===== src/rtl/apb_slave_mem.sv =====
// apb_slave_mem: APB responder with a word-addressed register array and
// programmable wait states. Optional macro APB_SLVERR_EN drives pslverr
// for bad addresses; without it pslverr stays 0 and bad accesses are
// silently dropped (writes) or return 0 (reads).
module apb_slave_mem #(
  parameter int unsigned SLAVE_IDX   = 0,
  parameter logic [31:0] BASE_ADDR   = 32'h8000_0000,
  parameter int unsigned DEPTH       = 16,
  parameter int unsigned WAIT_STATES = 0
) (
  input  logic        hclk,
  input  logic        hreset,
  input  logic [2:0]  psel,
  input  logic        penable,
  input  logic        pwrite,
  input  logic [31:0] paddr,
  input  logic [31:0] pwdata,
  output logic [31:0] prdata,
  output logic        pready,
  output logic        pslverr
);

  localparam int unsigned AW = (DEPTH > 1) ? $clog2(DEPTH) : 1;
  localparam int unsigned CW = 4;
  localparam logic [CW-1:0] WS = CW'(WAIT_STATES);
`ifdef APB_SLVERR_EN
  localparam bit SLVERR_EN = 1'b1;
`else
  localparam bit SLVERR_EN = 1'b0;
`endif

  typedef enum logic {IDLE, ACCESS} state_t;

  state_t          state, state_nx;
  logic [CW-1:0]   cnt, cnt_nx;
  logic [AW-1:0]   lat_idx, lat_idx_nx;
  logic            lat_wr, lat_wr_nx;
  logic            lat_bad, lat_bad_nx;
  logic [31:0]     lat_wdata, lat_wdata_nx;
  logic [31:0]     prdata_nx;
  logic            pready_nx, pslverr_nx;
  logic            mem_we_c;
  logic [31:0]     mem [DEPTH];

  logic            sel_c;
  logic [31:0]     offset_c;
  logic [AW-1:0]   idx_c;
  logic            bad_c;

  // Address decode of the live bus (only meaningful in the setup cycle)
  assign sel_c    = psel[SLAVE_IDX];
  assign offset_c = paddr - BASE_ADDR;
  assign idx_c    = offset_c[AW+1:2];
  assign bad_c    = (offset_c >= 32'(DEPTH * 4)) || (paddr[1:0] != 2'b00);

  // Next-state, latch and registered-response logic
  always_comb begin
    state_nx     = state;
    cnt_nx       = cnt;
    lat_idx_nx   = lat_idx;
    lat_wr_nx    = lat_wr;
    lat_bad_nx   = lat_bad;
    lat_wdata_nx = lat_wdata;
    prdata_nx    = prdata;
    pready_nx    = pready;
    pslverr_nx   = pslverr;
    mem_we_c     = 1'b0;

    case (state)
      IDLE: begin
        prdata_nx  = '0;
        pready_nx  = 1'b0;
        pslverr_nx = 1'b0;
        cnt_nx     = '0;
        // penable without a preceding setup is ignored here
        if (sel_c && !penable) begin
          lat_idx_nx   = idx_c;
          lat_wr_nx    = pwrite;
          lat_bad_nx   = bad_c;
          lat_wdata_nx = pwdata;
          state_nx     = ACCESS;
          if (WS == '0) begin
            pready_nx  = 1'b1;
            pslverr_nx = SLVERR_EN && bad_c;
            prdata_nx  = (!pwrite && !bad_c) ? mem[idx_c] : '0;
          end else begin
            cnt_nx = WS;
          end
        end
      end

      ACCESS: begin
        if (!sel_c) begin
          // Abort: drop the transfer without committing anything
          state_nx   = IDLE;
          cnt_nx     = '0;
          prdata_nx  = '0;
          pready_nx  = 1'b0;
          pslverr_nx = 1'b0;
        end else if (penable) begin
          if (pready) begin
            mem_we_c   = lat_wr && !lat_bad;
            state_nx   = IDLE;
            prdata_nx  = '0;
            pready_nx  = 1'b0;
            pslverr_nx = 1'b0;
          end else begin
            cnt_nx = cnt - CW'(1);
            if (cnt == CW'(1)) begin
              pready_nx  = 1'b1;
              pslverr_nx = SLVERR_EN && lat_bad;
              prdata_nx  = (!lat_wr && !lat_bad) ? mem[lat_idx] : '0;
            end
          end
        end
      end

      default: state_nx = IDLE;
    endcase
  end

  // State, latched transfer and response registers
  always_ff @(posedge hclk or posedge hreset) begin
    if (hreset) begin
      state     <= IDLE;
      cnt       <= '0;
      lat_idx   <= '0;
      lat_wr    <= 1'b0;
      lat_bad   <= 1'b0;
      lat_wdata <= '0;
      prdata    <= '0;
      pready    <= 1'b0;
      pslverr   <= 1'b0;
    end else begin
      state     <= state_nx;
      cnt       <= cnt_nx;
      lat_idx   <= lat_idx_nx;
      lat_wr    <= lat_wr_nx;
      lat_bad   <= lat_bad_nx;
      lat_wdata <= lat_wdata_nx;
      prdata    <= prdata_nx;
      pready    <= pready_nx;
      pslverr   <= pslverr_nx;
    end
  end

  // Register array, cleared on reset, written at the completion edge
  always_ff @(posedge hclk or posedge hreset) begin
    if (hreset) begin
      for (int i = 0; i < int'(DEPTH); i++) mem[i] <= '0;
    end else if (mem_we_c) begin
      mem[lat_idx] <= lat_wdata;
    end
  end

endmodule


===== config.mk =====
export PLATFORM = ihp-sg13g2
export DESIGN_NAME = apb_slave_mem
export DESIGN_NICKNAME = d
export VERILOG_FILES = /design/src/rtl/apb_slave_mem.sv
export SDC_FILE = /design/constraint.sdc
export NUM_CORES = 1
export LEC_CHECK = 0
export ABC_AREA = 1
export BUFFER_PORTS_ARGS = -buffer_cell sg13g2_buf_2
export CORE_ASPECT_RATIO = 1.2
export CORE_MARGIN = 24
export CORE_UTILIZATION = 67
export DETAILED_ROUTE_END_ITERATION = 12
export PLACE_DENSITY = 0.95
export SLEW_MARGIN = 20
export SYNTH_ARGS = -nofsm -noshare
export SYNTH_HDL_FRONTEND = slang
export SYNTH_SLANG_ARGS = --single-unit
export TNS_END_PERCENT = 10

===== constraint.sdc =====
create_clock -name hclk -period 16.8 [get_ports hclk]
set_input_delay 0.84 -clock hclk [delete_from_list [all_inputs] [get_ports hclk]]
set_output_delay 0.84 -clock hclk [all_outputs]
set_load 0.02 [all_outputs]

==> results of run 1 <==
-- where the power goes --
group          switching [µW]  internal [µW]
sequential               8.66           1930
clock                     430            839
combinational             262           83.0
total                     701           2850
-- sequential cells by signal, summed over array words and instances (netlist names) --
register	cells
pready	1
lat_wdata	32
cnt	4
state	1
lat_bad	1
lat_idx	4
lat_wr	1
mem	512
prdata	32
-- per-stage QoR --
stage	utilization [%]	instances	hold slack, ns	power, µW	cell area [µm²]
after global routing	72.5	5004	0.314	3610	67500
after CTS	72.5	5004	0.300	3530	67500
after global placement	67.8	4906	0.287	2270	63100
after floorplan	-	4558	0.274	2250	63100
final	72.5	5004	0.302	3550	67500
after detailed placement	67.8	4906	0.292	2280	63100
-- kinds of logic (layout without fill, tap and decap cells) --
group           Yosys count  in the layout  share of synthesized area (%)
flops                   588            588                           45.6
compound gates          733            733                           10.5
other cells               1              1                         0.0115
simple gates           2703           2703                           33.7
buf+inv                 533            979                           10.1
-- worst paths after layout --
| check | to | slack (ns) | from |
|---|---|---|---|
| worst max-delay path | mem[26]$_DFFE_PP0P_ | 13.75 | psel[0] |
| min in group asynchronous | mem[417]$_DFFE_PP0P_ | 0.93 | hreset |
| worst max register to register | mem[58]$_DFFE_PP0P_ | 13.94 | lat_idx[1]$_DFFE_PP0P_ |
| max in group asynchronous | lat_wdata[11]$_DFFE_PP0P_ | 13.86 | hreset |
| worst min register to register | mem[368]$_DFFE_PP0P_ | 0.30 | mem[368]$_DFFE_PP0P_ |
| worst min-delay path | mem[368]$_DFFE_PP0P_ | 0.30 | mem[368]$_DFFE_PP0P_ |
-- layout by cell type, fill, tap and decap left out, types with 97 or more instances in the layout --
| cell | netlist | routed |
|---|---|---|
| nand2_1 | 1492 | 1492 |
| buf_1 | 62 | 633 |
| nand3_1 | 630 | 630 |
| o21ai_1 | 607 | 607 |
| dfrbpq_1 | 588 | 588 |
| nor2_1 | 388 | 388 |
| inv_1 | 139 | 139 |
| a21oi_1 | 126 | 126 |
| buf_2 | 120 | 101 |
| buf_16 | 2 | 97 |
-- layer usage --
| metal | vias to the layer above | share of wire, % | track usage [%] |
|---|---|---|---|
| Metal5 | - | 1.4 | 0.310 |
| Metal1 | 16100 | - | - |
| Metal2 | 16000 | 41 | 38.8 |
| Metal4 | 256 | 17 | 3.96 |
| Metal3 | 3738 | 40 | 23.0 |
-- cell type report --
| class | instances | area share [%] |
|---|---|---|
| Clock inverter | 1 | 0.0161 |
| Clock buffer | 97 | 6.52 |
| Multi-Input combinational cell | 3436 | 41.4 |
| Tie cell | 1 | 0.0107 |
| Timing Repair Buffer | 734 | 8.16 |
| Sequential cell | 588 | 42.7 |
| Inverter | 147 | 1.24 |
-- critical path, cell delays in order --
cell,delay [ns]
buf_2,0.06
nand2_1,0.19
nor4_2,0.36
buf_1,0.24
buf_1,0.20
nand3_1,0.53
buf_1,0.27
buf_1,0.22
buf_1,0.21
o21ai_1,0.12
==> flow_results.xml, run 1 <==
<?xml version="1.0" encoding="UTF-8"?>
<metrics>
  <group name="status">
    <metric name="status" unit="">complete, but fails checks</metric>
    <metric name="violations" unit="">max-fanout violations</metric>
  </group>
  <group name="grt">
    <metric name="grt_pass1_vias" unit="">32700</metric>
    <metric name="grt_use_total" unit="%">16.0</metric>
    <metric name="antenna_found_initial" unit="">0</metric>
    <metric name="grt.overflow.total" unit="">0</metric>
    <metric name="largest_net_degree_at_the_start_of_global_routing" unit="">17</metric>
    <metric name="first_pass_grt_wire_length" unit="mm">240</metric>
  </group>
  <group name="cells_and_area">
    <metric name="filler_cell_count" unit="">3894</metric>
    <metric name="area_delta_synth_final" unit="%">6.95</metric>
    <metric name="drive_gt1_share" unit="%">5.18</metric>
    <metric name="num_antenna_cells" unit="">0</metric>
    <metric name="register_area" unit="µm²">28800</metric>
    <metric name="multi_input_comb_area" unit="µm²">27900</metric>
    <metric name="fin_nets" unit="">5070</metric>
  </group>
  <group name="sta">
    <metric name="post-route-period-util" unit="%">18.2</metric>
    <metric name="setup-tns-final" unit="ns">0</metric>
    <metric name="final_hold_viol_count" unit="">0</metric>
    <metric name="slew_violations" unit="">0</metric>
    <metric name="timing.fmax" unit="MHz">328</metric>
    <metric name="fanout_violations" unit="">1</metric>
    <metric name="period_needed" unit="ns">3.05</metric>
    <metric name="worst_slew_margin_rel" unit="%">72.4</metric>
    <metric name="final_critical_path_setup_slack" unit="ns">13.75</metric>
    <metric name="worst_slew_pin_slew" unit="ns">0.692</metric>
    <metric name="finalClockSkew" unit="ns">0.00790</metric>
    <metric name="rsz0062_at_grt" unit="">false</metric>
    <metric name="finalSetupViolations" unit="">0</metric>
  </group>
  <group name="clocking">
    <metric name="post-cts-setup-buffer-count" unit="">0</metric>
    <metric name="post_cts_resize_count" unit="">0</metric>
    <metric name="cts-buffers-inserted" unit="">91</metric>
    <metric name="clk_path_buf_depth" unit="">3</metric>
    <metric name="worstSkewPairLatency" unit="ns">0.33</metric>
    <metric name="clkSinkCount" unit="">588</metric>
    <metric name="tritoncts" unit="">built</metric>
    <metric name="path_clk_slew" unit="ns">0.02</metric>
    <metric name="cts_htree_levels" unit="">4</metric>
    <metric name="cts-hold-fix-buffers" unit="">0</metric>
    <metric name="cts_root_buffer" unit="">buf_16</metric>
  </group>
  <group name="placement">
    <metric name="dpl_worst_slack" unit="ns">13.56</metric>
    <metric name="dp_hpwl" unit="mm">110</metric>
    <metric name="port-buffer-count" unit="">101</metric>
    <metric name="gpl.final_weighted_congestion" unit="">0.527</metric>
  </group>
  <group name="critical_path">
    <metric name="worst-endpoint-arrival" unit="ns">3.24</metric>
    <metric name="required" unit="ns">16.99</metric>
    <metric name="cp_capture_type" unit="">register</metric>
    <metric name="worstSetupStartpointType" unit="">input pin</metric>
    <metric name="worstSetupPathType" unit="">in -&gt; reg</metric>
    <metric name="crit_path_max_fanout" unit="">8</metric>
    <metric name="ff2ff_path_depth" unit="">9</metric>
  </group>
  <group name="power_and_ir_drop">
    <metric name="power_per_cell_area" unit="nW/µm²">52.6</metric>
    <metric name="static-leakage-power" unit="µW">2.07</metric>
    <metric name="ir_drop" unit="mV">1.23</metric>
  </group>
  <group name="floorplanning">
    <metric name="die_width" unit="µm">328</metric>
    <metric name="die_area" unit="µm²">126000</metric>
    <metric name="floorplan.initialDensity" unit="%">67.8</metric>
    <metric name="i_o_pins" unit="">105</metric>
    <metric name="n_tap_cell" unit="">0</metric>
    <metric name="std_cell_rows" unit="">88</metric>
    <metric name="die_h" unit="µm">384</metric>
    <metric name="floorplan_core_area" unit="µm²">93100</metric>
  </group>
  <group name="routing">
    <metric name="detailedRoute.firstPassIterationCount" unit="">5</metric>
    <metric name="drt-vias-per-instance" unit="">7.23</metric>
    <metric name="metal2_length" unit="mm">65.6</metric>
    <metric name="drt.antenna.violating_nets" unit="">0</metric>
    <metric name="dr_wl_metal3" unit="mm">63.8</metric>
    <metric name="routedWlPerCell" unit="µm">31.8</metric>
    <metric name="via_count" unit="">36200</metric>
    <metric name="detailroute.wirelength.metal4" unit="mm">27.7</metric>
    <metric name="dr.first_iter.drc_count" unit="">4084</metric>
    <metric name="drc_errors" unit="">0</metric>
    <metric name="drt-total-wl" unit="mm">159</metric>
  </group>
  <group name="hold_path">
    <metric name="worst_hold_path.num_cells" unit="">2</metric>
    <metric name="worst_hold_path_class" unit="">reg -&gt; reg</metric>
  </group>
  <group name="yosys">
    <metric name="synth_commonest_cells" unit="">nand2_1, nand3_1, o21ai_1</metric>
    <metric name="postSynthRegisterBits" unit="">588</metric>
    <metric name="syn_avg_cell_area" unit="µm²">13.8</metric>
    <metric name="postSynthCellCount" unit="">4558</metric>
    <metric name="post_synthesis_net_count" unit="">4629</metric>
    <metric name="synthDominantAreaCellType" unit="">dfrbpq_1</metric>
    <metric name="yosysWarnings" unit="">1</metric>
    <metric name="synth.top_cells.by_area" unit="">dfrbpq_1, nand2_1, nand3_1, o21ai_1, nor2_1</metric>
    <metric name="yosysMostFrequentCell" unit="">nand2_1</metric>
    <metric name="dominantRegCellSynth" unit="">dfrbpq_1</metric>
    <metric name="yosysTopAreaCellShare" unit="%">45.6</metric>
    <metric name="post_synth_num_cell_types" unit="">26</metric>
    <metric name="syn-cell-area" unit="µm²">63100</metric>
    <metric name="synth_seq_area_share" unit="%">45.6</metric>
  </group>
  <group name="run">
    <metric name="cap_viol_max_count" unit="">0</metric>
  </group>
</metrics>
Note: power is estimated with default switching activity, not from simulation.
==> run 2, diff against run 1 <==
Settings changed: CORE_UTILIZATION 67 to 56, PLACE_DENSITY 0.95 to 0.89.
Clock period 16.8 ns to 2.63 ns, I/O delays scaled along.
==> run 2 against run 1 <==
Sequential share of layout area fell by 0.62 points. Non-clock buffer count rose by 81. Setup slack got worse by 13 ns. Highest routed layer unchanged. Total power rose to 6.4 times the previous value. The flow still finishes with violations (max-fanout violations). Largest cell class unchanged. Via count fell by 4.4%. Register-to-register slack got worse by 14 ns. Flip-flop and latch count did not move. Critical path depth fell by 2. First-iteration DRC count fell by 22%. Final cell count rose by 1.6%. Hold slack got worse by 0.24 ns. Sequential power rose to 6.4 times the previous value.
==> flow_results.xml, run 2 (synthesis gave the netlist of run 1 again) <==
<?xml version="1.0" encoding="UTF-8"?>
<metrics>
  <group name="status">
    <metric name="status" unit="">complete, but fails checks</metric>
    <metric name="violations" unit="">max-fanout violations</metric>
  </group>
  <group name="routing">
    <metric name="detailedRoute.firstPassIterationCount" unit="">5</metric>
    <metric name="drt.antenna.violating_nets" unit="">0</metric>
    <metric name="dr.first_iter.drc_count" unit="">3188</metric>
    <metric name="detailroute.wirelength.metal4" unit="mm">19.5</metric>
    <metric name="drc_errors" unit="">0</metric>
    <metric name="drt-total-wl" unit="mm">152</metric>
    <metric name="dr_wl_metal3" unit="mm">64.0</metric>
    <metric name="routedWlPerCell" unit="µm">29.9</metric>
    <metric name="drt-vias-per-instance" unit="">6.80</metric>
    <metric name="via_count" unit="">34600</metric>
    <metric name="metal2_length" unit="mm">67.7</metric>
  </group>
  <group name="hold_path">
    <metric name="worst_hold_path_class" unit="">in -&gt; reg</metric>
  </group>
  <group name="floorplanning">
    <metric name="std_cell_rows" unit="">96</metric>
    <metric name="die_area" unit="µm²">147000</metric>
    <metric name="floorplan.initialDensity" unit="%">56.8</metric>
    <metric name="die_h" unit="µm">416</metric>
    <metric name="n_tap_cell" unit="">0</metric>
    <metric name="floorplan_core_area" unit="µm²">111000</metric>
    <metric name="i_o_pins" unit="">105</metric>
    <metric name="die_width" unit="µm">354</metric>
  </group>
  <group name="clocking">
    <metric name="cts_root_buffer" unit="">buf_16</metric>
    <metric name="clkSinkCount" unit="">588</metric>
    <metric name="cts-hold-fix-buffers" unit="">34</metric>
    <metric name="cts_htree_levels" unit="">4</metric>
    <metric name="clk_path_buf_depth" unit="">3</metric>
    <metric name="cts-buffers-inserted" unit="">91</metric>
    <metric name="path_clk_slew" unit="ns">0.02</metric>
    <metric name="post-cts-setup-buffer-count" unit="">0</metric>
    <metric name="worstSkewPairLatency" unit="ns">0.33</metric>
    <metric name="tritoncts" unit="">built</metric>
    <metric name="post_cts_resize_count" unit="">0</metric>
  </group>
  <group name="placement">
    <metric name="dp_hpwl" unit="mm">112</metric>
    <metric name="place_area" unit="µm²">63500</metric>
    <metric name="gpl.final_weighted_congestion" unit="">0.528</metric>
    <metric name="port-buffer-count" unit="">101</metric>
  </group>
  <group name="cells_and_area">
    <metric name="num_antenna_cells" unit="">0</metric>
    <metric name="drive_gt1_share" unit="%">5.76</metric>
    <metric name="filler_cell_count" unit="">5597</metric>
    <metric name="top_register" unit="">mem</metric>
    <metric name="post-route-cell-area" unit="µm²">68500</metric>
    <metric name="area_delta_synth_final" unit="%">8.53</metric>
    <metric name="most_frequent_cells_in_the_layout" unit="">nand2_1, buf_1, nand3_1</metric>
    <metric name="mostFrequentLayoutCell" unit="">nand2_1</metric>
    <metric name="largest_register_ffs" unit="">512</metric>
    <metric name="biggestRegsByFlops" unit="">mem x512, lat_wdata x32, prdata x32</metric>
    <metric name="fin_nets" unit="">5151</metric>
  </group>
  <group name="grt">
    <metric name="antenna_found_initial" unit="">0</metric>
    <metric name="grt_pass1_vias" unit="">31500</metric>
    <metric name="largest_net_degree_at_the_start_of_global_routing" unit="">17</metric>
    <metric name="grt.overflow.total" unit="">0</metric>
    <metric name="grt_use_total" unit="%">13.1</metric>
    <metric name="first_pass_grt_wire_length" unit="mm">229</metric>
  </group>
  <group name="sta">
    <metric name="setup-tns-final" unit="ns">0</metric>
    <metric name="worst_slew_pin_slew" unit="ns">0.616</metric>
    <metric name="period_needed" unit="ns">2.28</metric>
    <metric name="slew_violations" unit="">0</metric>
    <metric name="post-route-period-util" unit="%">86.7</metric>
    <metric name="final_hold_viol_count" unit="">0</metric>
    <metric name="rsz0062_at_grt" unit="">false</metric>
    <metric name="finalSetupViolations" unit="">0</metric>
    <metric name="timing.fmax" unit="MHz">438</metric>
    <metric name="worst_slew_margin_rel" unit="%">75.4</metric>
    <metric name="fanout_violations" unit="">1</metric>
    <metric name="finalClockSkew" unit="ns">0.00656</metric>
  </group>
  <group name="critical_path">
    <metric name="timing.rr.start" unit="">state$_DFF_PP0_</metric>
    <metric name="worst-endpoint-arrival" unit="ns">2.49</metric>
    <metric name="endpoint" unit="">mem[471]$_DFFE_PP0P_</metric>
    <metric name="worstSetupStartpointType" unit="">register</metric>
    <metric name="crit_start" unit="">state$_DFF_PP0_</metric>
    <metric name="worstReg2RegEnd" unit="">mem[471]$_DFFE_PP0P_</metric>
    <metric name="required" unit="ns">2.84</metric>
    <metric name="r2r_slack" unit="ns">0.35</metric>
    <metric name="worstSetupPathType" unit="">reg -&gt; reg</metric>
    <metric name="cp_capture_type" unit="">register</metric>
    <metric name="crit_path_max_fanout" unit="">8</metric>
    <metric name="ff2ff_path_depth" unit="">8</metric>
  </group>
  <group name="power_and_ir_drop">
    <metric name="ir_drop" unit="mV">13.0</metric>
    <metric name="power.total" unit="µW">22700</metric>
    <metric name="static-leakage-power" unit="µW">3.08</metric>
    <metric name="power_per_cell_area" unit="nW/µm²">331</metric>
  </group>
  <group name="run">
    <metric name="cap_viol_max_count" unit="">0</metric>
  </group>
</metrics>
==> run 2: cell types whose count changed in the layout (fill, tap and decap cells not counted), sizes merged <==
cell and delta:
buf +47, dlygate4sd3 +34
==> run 2: worst min path at each step <==
stage	from	endpoint	slack [ns]	depth (start not counted)
2_1_floorplan	pwdata[0]	lat_wdata[0]$_DFFE_PP0P_	0.25	2
3_3_place_gp	mem[166]$_DFFE_PP0P_	mem[166]$_DFFE_PP0P_	0.29	2
3_5_place_dp	mem[6]$_DFFE_PP0P_	mem[6]$_DFFE_PP0P_	0.29	2
4_1_cts	psel[0]	state$_DFF_PP0_	0.003	4
5_1_grt	psel[0]	state$_DFF_PP0_	0.01	4
6_report	psel[0]	state$_DFF_PP0_	0.06	4
==> run 2: cell type report <==
cell class | instances | area (µm²) | area share, %
Inverter | 147 | 849 | 1.24
Multi-Input combinational cell | 3436 | 27900 | 40.8
Sequential cell | 588 | 28800 | 42.0
Timing Repair Buffer | 815 | 6490 | 9.48
Clock inverter | 1 | 10.9 | 0.0159
Tie cell | 1 | 7.26 | 0.0106
Clock buffer | 97 | 4400 | 6.42
==> run 2: power by group <==
| group | internal, µW | total, µW | switching [µW] |
|---|---|---|---|
| clock | 5360 | 8080 | 2720 |
| sequential | 12300 | 12400 | 56.6 |
| combinational | 569 | 2230 | 1660 |
| total | 18200 | 22700 | 4430 |
==> run 2: critical path: stages (launching register included) <==
cell and delay, ns:
dfrbpq_1 0.17, nand2_1 0.20, nor4_2 0.45, buf_1 0.17, nand3_1 0.49, buf_1 0.32, buf_2 0.20, nand2_1 0.08
o21ai_1 0.05
==> run 2: layer usage <==
layer   GRT usage [%]  share of wire, %
Metal2           32.2                45
Metal3           19.7                42
Metal4           1.79                13
Metal5              0              0.40
==> run 2: through the flow <==
stage | setup slack (ns) | hold slack [ns] | cells | util [%]
6_report | 0.349 | 0.0646 | 5085 | 61.6
5_1_grt | 0.197 | 0.0129 | 5085 | 61.6
4_1_cts | 0.398 | 0.00289 | 5085 | 61.6
3_5_place_dp | 0.414 | 0.293 | 4953 | 57.2
3_3_place_gp | 0.426 | 0.288 | 4953 | 57.2
2_1_floorplan | 1.01 | 0.246 | 4558 | -
==> run 3, diff against run 2 <==
Settings changed: SETUP_SLACK_MARGIN from default to 0.5.
==> run 3 against run 2 <==
The run still ends with max-fanout violations unresolved. Fmax rose by 4.1%. Setup slack improved by 0.089 ns. Die area did not move. Sequential share of layout area fell by 0.054 points. Global-route usage barely moved. Critical path depth fell by 1. Critical endpoint is now mem[438]$_DFFE_PP0P_. Largest cell class unchanged.
==> flow_results.xml, run 3 (synthesis gave the netlist of run 1 again) <==
<?xml version="1.0" encoding="UTF-8"?>
<metrics>
  <group name="status">
    <metric name="status" unit="">complete, but fails checks</metric>
    <metric name="violations" unit="">max-fanout violations</metric>
  </group>
  <group name="floorplanning">
    <metric name="floorplan.initialDensity" unit="%">56.8</metric>
    <metric name="std_cell_rows" unit="">96</metric>
    <metric name="die_h" unit="µm">416</metric>
    <metric name="die_width" unit="µm">354</metric>
    <metric name="floorplan_core_area" unit="µm²">111000</metric>
    <metric name="n_tap_cell" unit="">0</metric>
    <metric name="die_area" unit="µm²">147000</metric>
    <metric name="i_o_pins" unit="">105</metric>
  </group>
  <group name="critical_path">
    <metric name="crit_path_max_fanout" unit="">8</metric>
    <metric name="worstSetupPathType" unit="">reg -&gt; reg</metric>
    <metric name="crit_slowest_cell" unit="">nand3_1</metric>
    <metric name="required" unit="ns">2.82</metric>
    <metric name="worst-endpoint-arrival" unit="ns">2.38</metric>
    <metric name="crit_path_max_incr_delay" unit="ns">0.39</metric>
    <metric name="timing.rr.start" unit="">lat_idx[0]$_DFFE_PP0P_</metric>
    <metric name="cp_cell_sequence" unit="">buf_1 &gt; nor2_2 &gt; buf_1 &gt; nand3_1 &gt; buf_1 &gt; buf_1 &gt; o21ai_1</metric>
    <metric name="crit_start" unit="">lat_idx[0]$_DFFE_PP0P_</metric>
    <metric name="cp_common_cell" unit="">buf_1</metric>
    <metric name="ff2ff_path_depth" unit="">7</metric>
    <metric name="worstSetupStartpointType" unit="">register</metric>
    <metric name="cp_capture_type" unit="">register</metric>
  </group>
  <group name="routing">
    <metric name="drt-total-wl" unit="mm">152</metric>
    <metric name="metal2_length" unit="mm">67.8</metric>
    <metric name="drt-vias-per-instance" unit="">6.80</metric>
    <metric name="top_signal_layer_used" unit="">Metal5</metric>
    <metric name="dr.first_iter.drc_count" unit="">3122</metric>
    <metric name="dr_wl_metal3" unit="mm">64.0</metric>
    <metric name="detailroute.wirelength.metal4" unit="mm">19.5</metric>
    <metric name="drc_errors" unit="">0</metric>
    <metric name="via_count" unit="">34700</metric>
    <metric name="detailedRoute.firstPassIterationCount" unit="">5</metric>
    <metric name="drt.antenna.violating_nets" unit="">0</metric>
    <metric name="routedWlPerCell" unit="µm">29.8</metric>
  </group>
  <group name="hold_path">
    <metric name="worstHoldStart" unit="">psel[0]</metric>
    <metric name="worst_hold_path_class" unit="">in -&gt; reg</metric>
    <metric name="worst_hold_path.num_cells" unit="">4</metric>
  </group>
  <group name="clocking">
    <metric name="cts_htree_levels" unit="">4</metric>
    <metric name="cts_root_buffer" unit="">buf_16</metric>
    <metric name="worstSkewPairLatency" unit="ns">0.33</metric>
    <metric name="clkSinkCount" unit="">588</metric>
    <metric name="path_clk_slew" unit="ns">0.02</metric>
    <metric name="cts-buffers-inserted" unit="">91</metric>
    <metric name="tritoncts" unit="">built</metric>
    <metric name="clk_path_buf_depth" unit="">3</metric>
    <metric name="post_cts_resize_count" unit="">0</metric>
  </group>
  <group name="cells_and_area">
    <metric name="filler_cell_count" unit="">5590</metric>
    <metric name="fin_nets" unit="">5160</metric>
    <metric name="biggestRegsByFlops" unit="">mem x512, lat_wdata x32, prdata x32</metric>
    <metric name="drive_gt1_share" unit="%">5.79</metric>
    <metric name="mostFrequentLayoutCell" unit="">nand2_1</metric>
    <metric name="most_frequent_cells_in_the_layout" unit="">nand2_1, buf_1, nand3_1</metric>
    <metric name="top_register" unit="">mem</metric>
    <metric name="largest_register_ffs" unit="">512</metric>
    <metric name="area_delta_synth_final" unit="%">8.67</metric>
    <metric name="multi_input_comb_area" unit="µm²">27900</metric>
    <metric name="num_antenna_cells" unit="">0</metric>
    <metric name="register_area" unit="µm²">28800</metric>
    <metric name="post-route-cell-area" unit="µm²">68600</metric>
  </group>
  <group name="power_and_ir_drop">
    <metric name="static-leakage-power" unit="µW">3.07</metric>
    <metric name="power_per_cell_area" unit="nW/µm²">331</metric>
    <metric name="ir_drop" unit="mV">13.0</metric>
  </group>
  <group name="placement">
    <metric name="dp_hpwl" unit="mm">112</metric>
    <metric name="port-buffer-count" unit="">101</metric>
    <metric name="place_area" unit="µm²">63500</metric>
    <metric name="gpl.final_weighted_congestion" unit="">0.528</metric>
  </group>
  <group name="sta">
    <metric name="timing.fmax" unit="MHz">456</metric>
    <metric name="worst_slew_margin_rel" unit="%">78.5</metric>
    <metric name="finalSetupViolations" unit="">0</metric>
    <metric name="worst_slew_pin_slew" unit="ns">0.538</metric>
    <metric name="setup-tns-final" unit="ns">0</metric>
    <metric name="period_needed" unit="ns">2.19</metric>
    <metric name="slew_violations" unit="">0</metric>
    <metric name="finalClockSkew" unit="ns">0.00647</metric>
    <metric name="post-route-period-util" unit="%">83.3</metric>
    <metric name="fanout_violations" unit="">1</metric>
    <metric name="rsz0062_at_grt" unit="">true</metric>
    <metric name="final_hold_viol_count" unit="">0</metric>
  </group>
  <group name="grt">
    <metric name="grt_use_total" unit="%">13.1</metric>
    <metric name="largest_net_degree_at_the_start_of_global_routing" unit="">17</metric>
    <metric name="first_pass_grt_wire_length" unit="mm">229</metric>
    <metric name="grt.overflow.total" unit="">0</metric>
    <metric name="grt_pass1_vias" unit="">31500</metric>
    <metric name="antenna_found_initial" unit="">0</metric>
  </group>
  <group name="run">
    <metric name="cap_viol_max_count" unit="">0</metric>
  </group>
</metrics>
run 3: cell count changes in the layout (fill, tap and decap cells not counted):
cell   delta
buf_8     +1
buf_1     +7
buf_4     +1
run 3: where the power goes:
part	internal [µW]	switching, µW
Clock	5360	2720
Combinational	569	1650
Sequential	12300	56.6
run 3: area by class of cell:
class / count / share of cell area (%)
multi-input cells: 3436 / 40.7
flip-flops and latches: 588 / 42.0
clock buffers: 97 / 6.41
repair buffers: 824 / 9.60
inverters: 147 / 1.24
clock inverters: 1 / 0.0159
tie cells: 1 / 0.0106
run 3: final timing paths:
path                            slack, ns                    to
worst max-delay path                 0.44  mem[438]$_DFFE_PP0P_
worst min-delay path                 0.07       state$_DFF_PP0_
worst max register to register       0.44  mem[438]$_DFFE_PP0P_
worst min register to register       0.30  mem[312]$_DFFE_PP0P_
max in group asynchronous            1.58  mem[304]$_DFFE_PP0P_
min in group asynchronous            0.23  mem[221]$_DFFE_PP0P_
run 3: worst max-delay path: cells and delay by family (launching register included):
kind	cells	cell delay, ns
buf+inv	4	0.99
simple gates	2	0.65
flops	1	0.28
compound gates	1	0.13
run 3: repair_timing:
item,in CTS,in global routing
cloned,0,0
hold buffers,34,0
endpoints found under the setup margin,17,226
pin swaps,0,2
endpoints found under the hold margin,34,0
setup buffers,4,5
run 3: metrics by stage:
step                      hold WS (ns)  setup WS (ns)  util, %  power, µW  instances
final                           0.0694          0.438     61.7      22700       5094
after global routing            0.0129          0.363     61.7      23100       5094
after CTS                      0.00289          0.492     61.7      22600       5089
after detailed placement         0.293          0.414     57.2      14600       4953
after global placement           0.288          0.426     57.2      14500       4953
after floorplan                  0.246           1.01        -      14000       4558
run 3: layer usage:
metal / GRT usage, % / up-vias
Metal1: - / 16300
Metal2: 32.2 / 15600
Metal3: 19.7 / 2592
Metal4: 1.78 / 94
Metal5: 0 / -
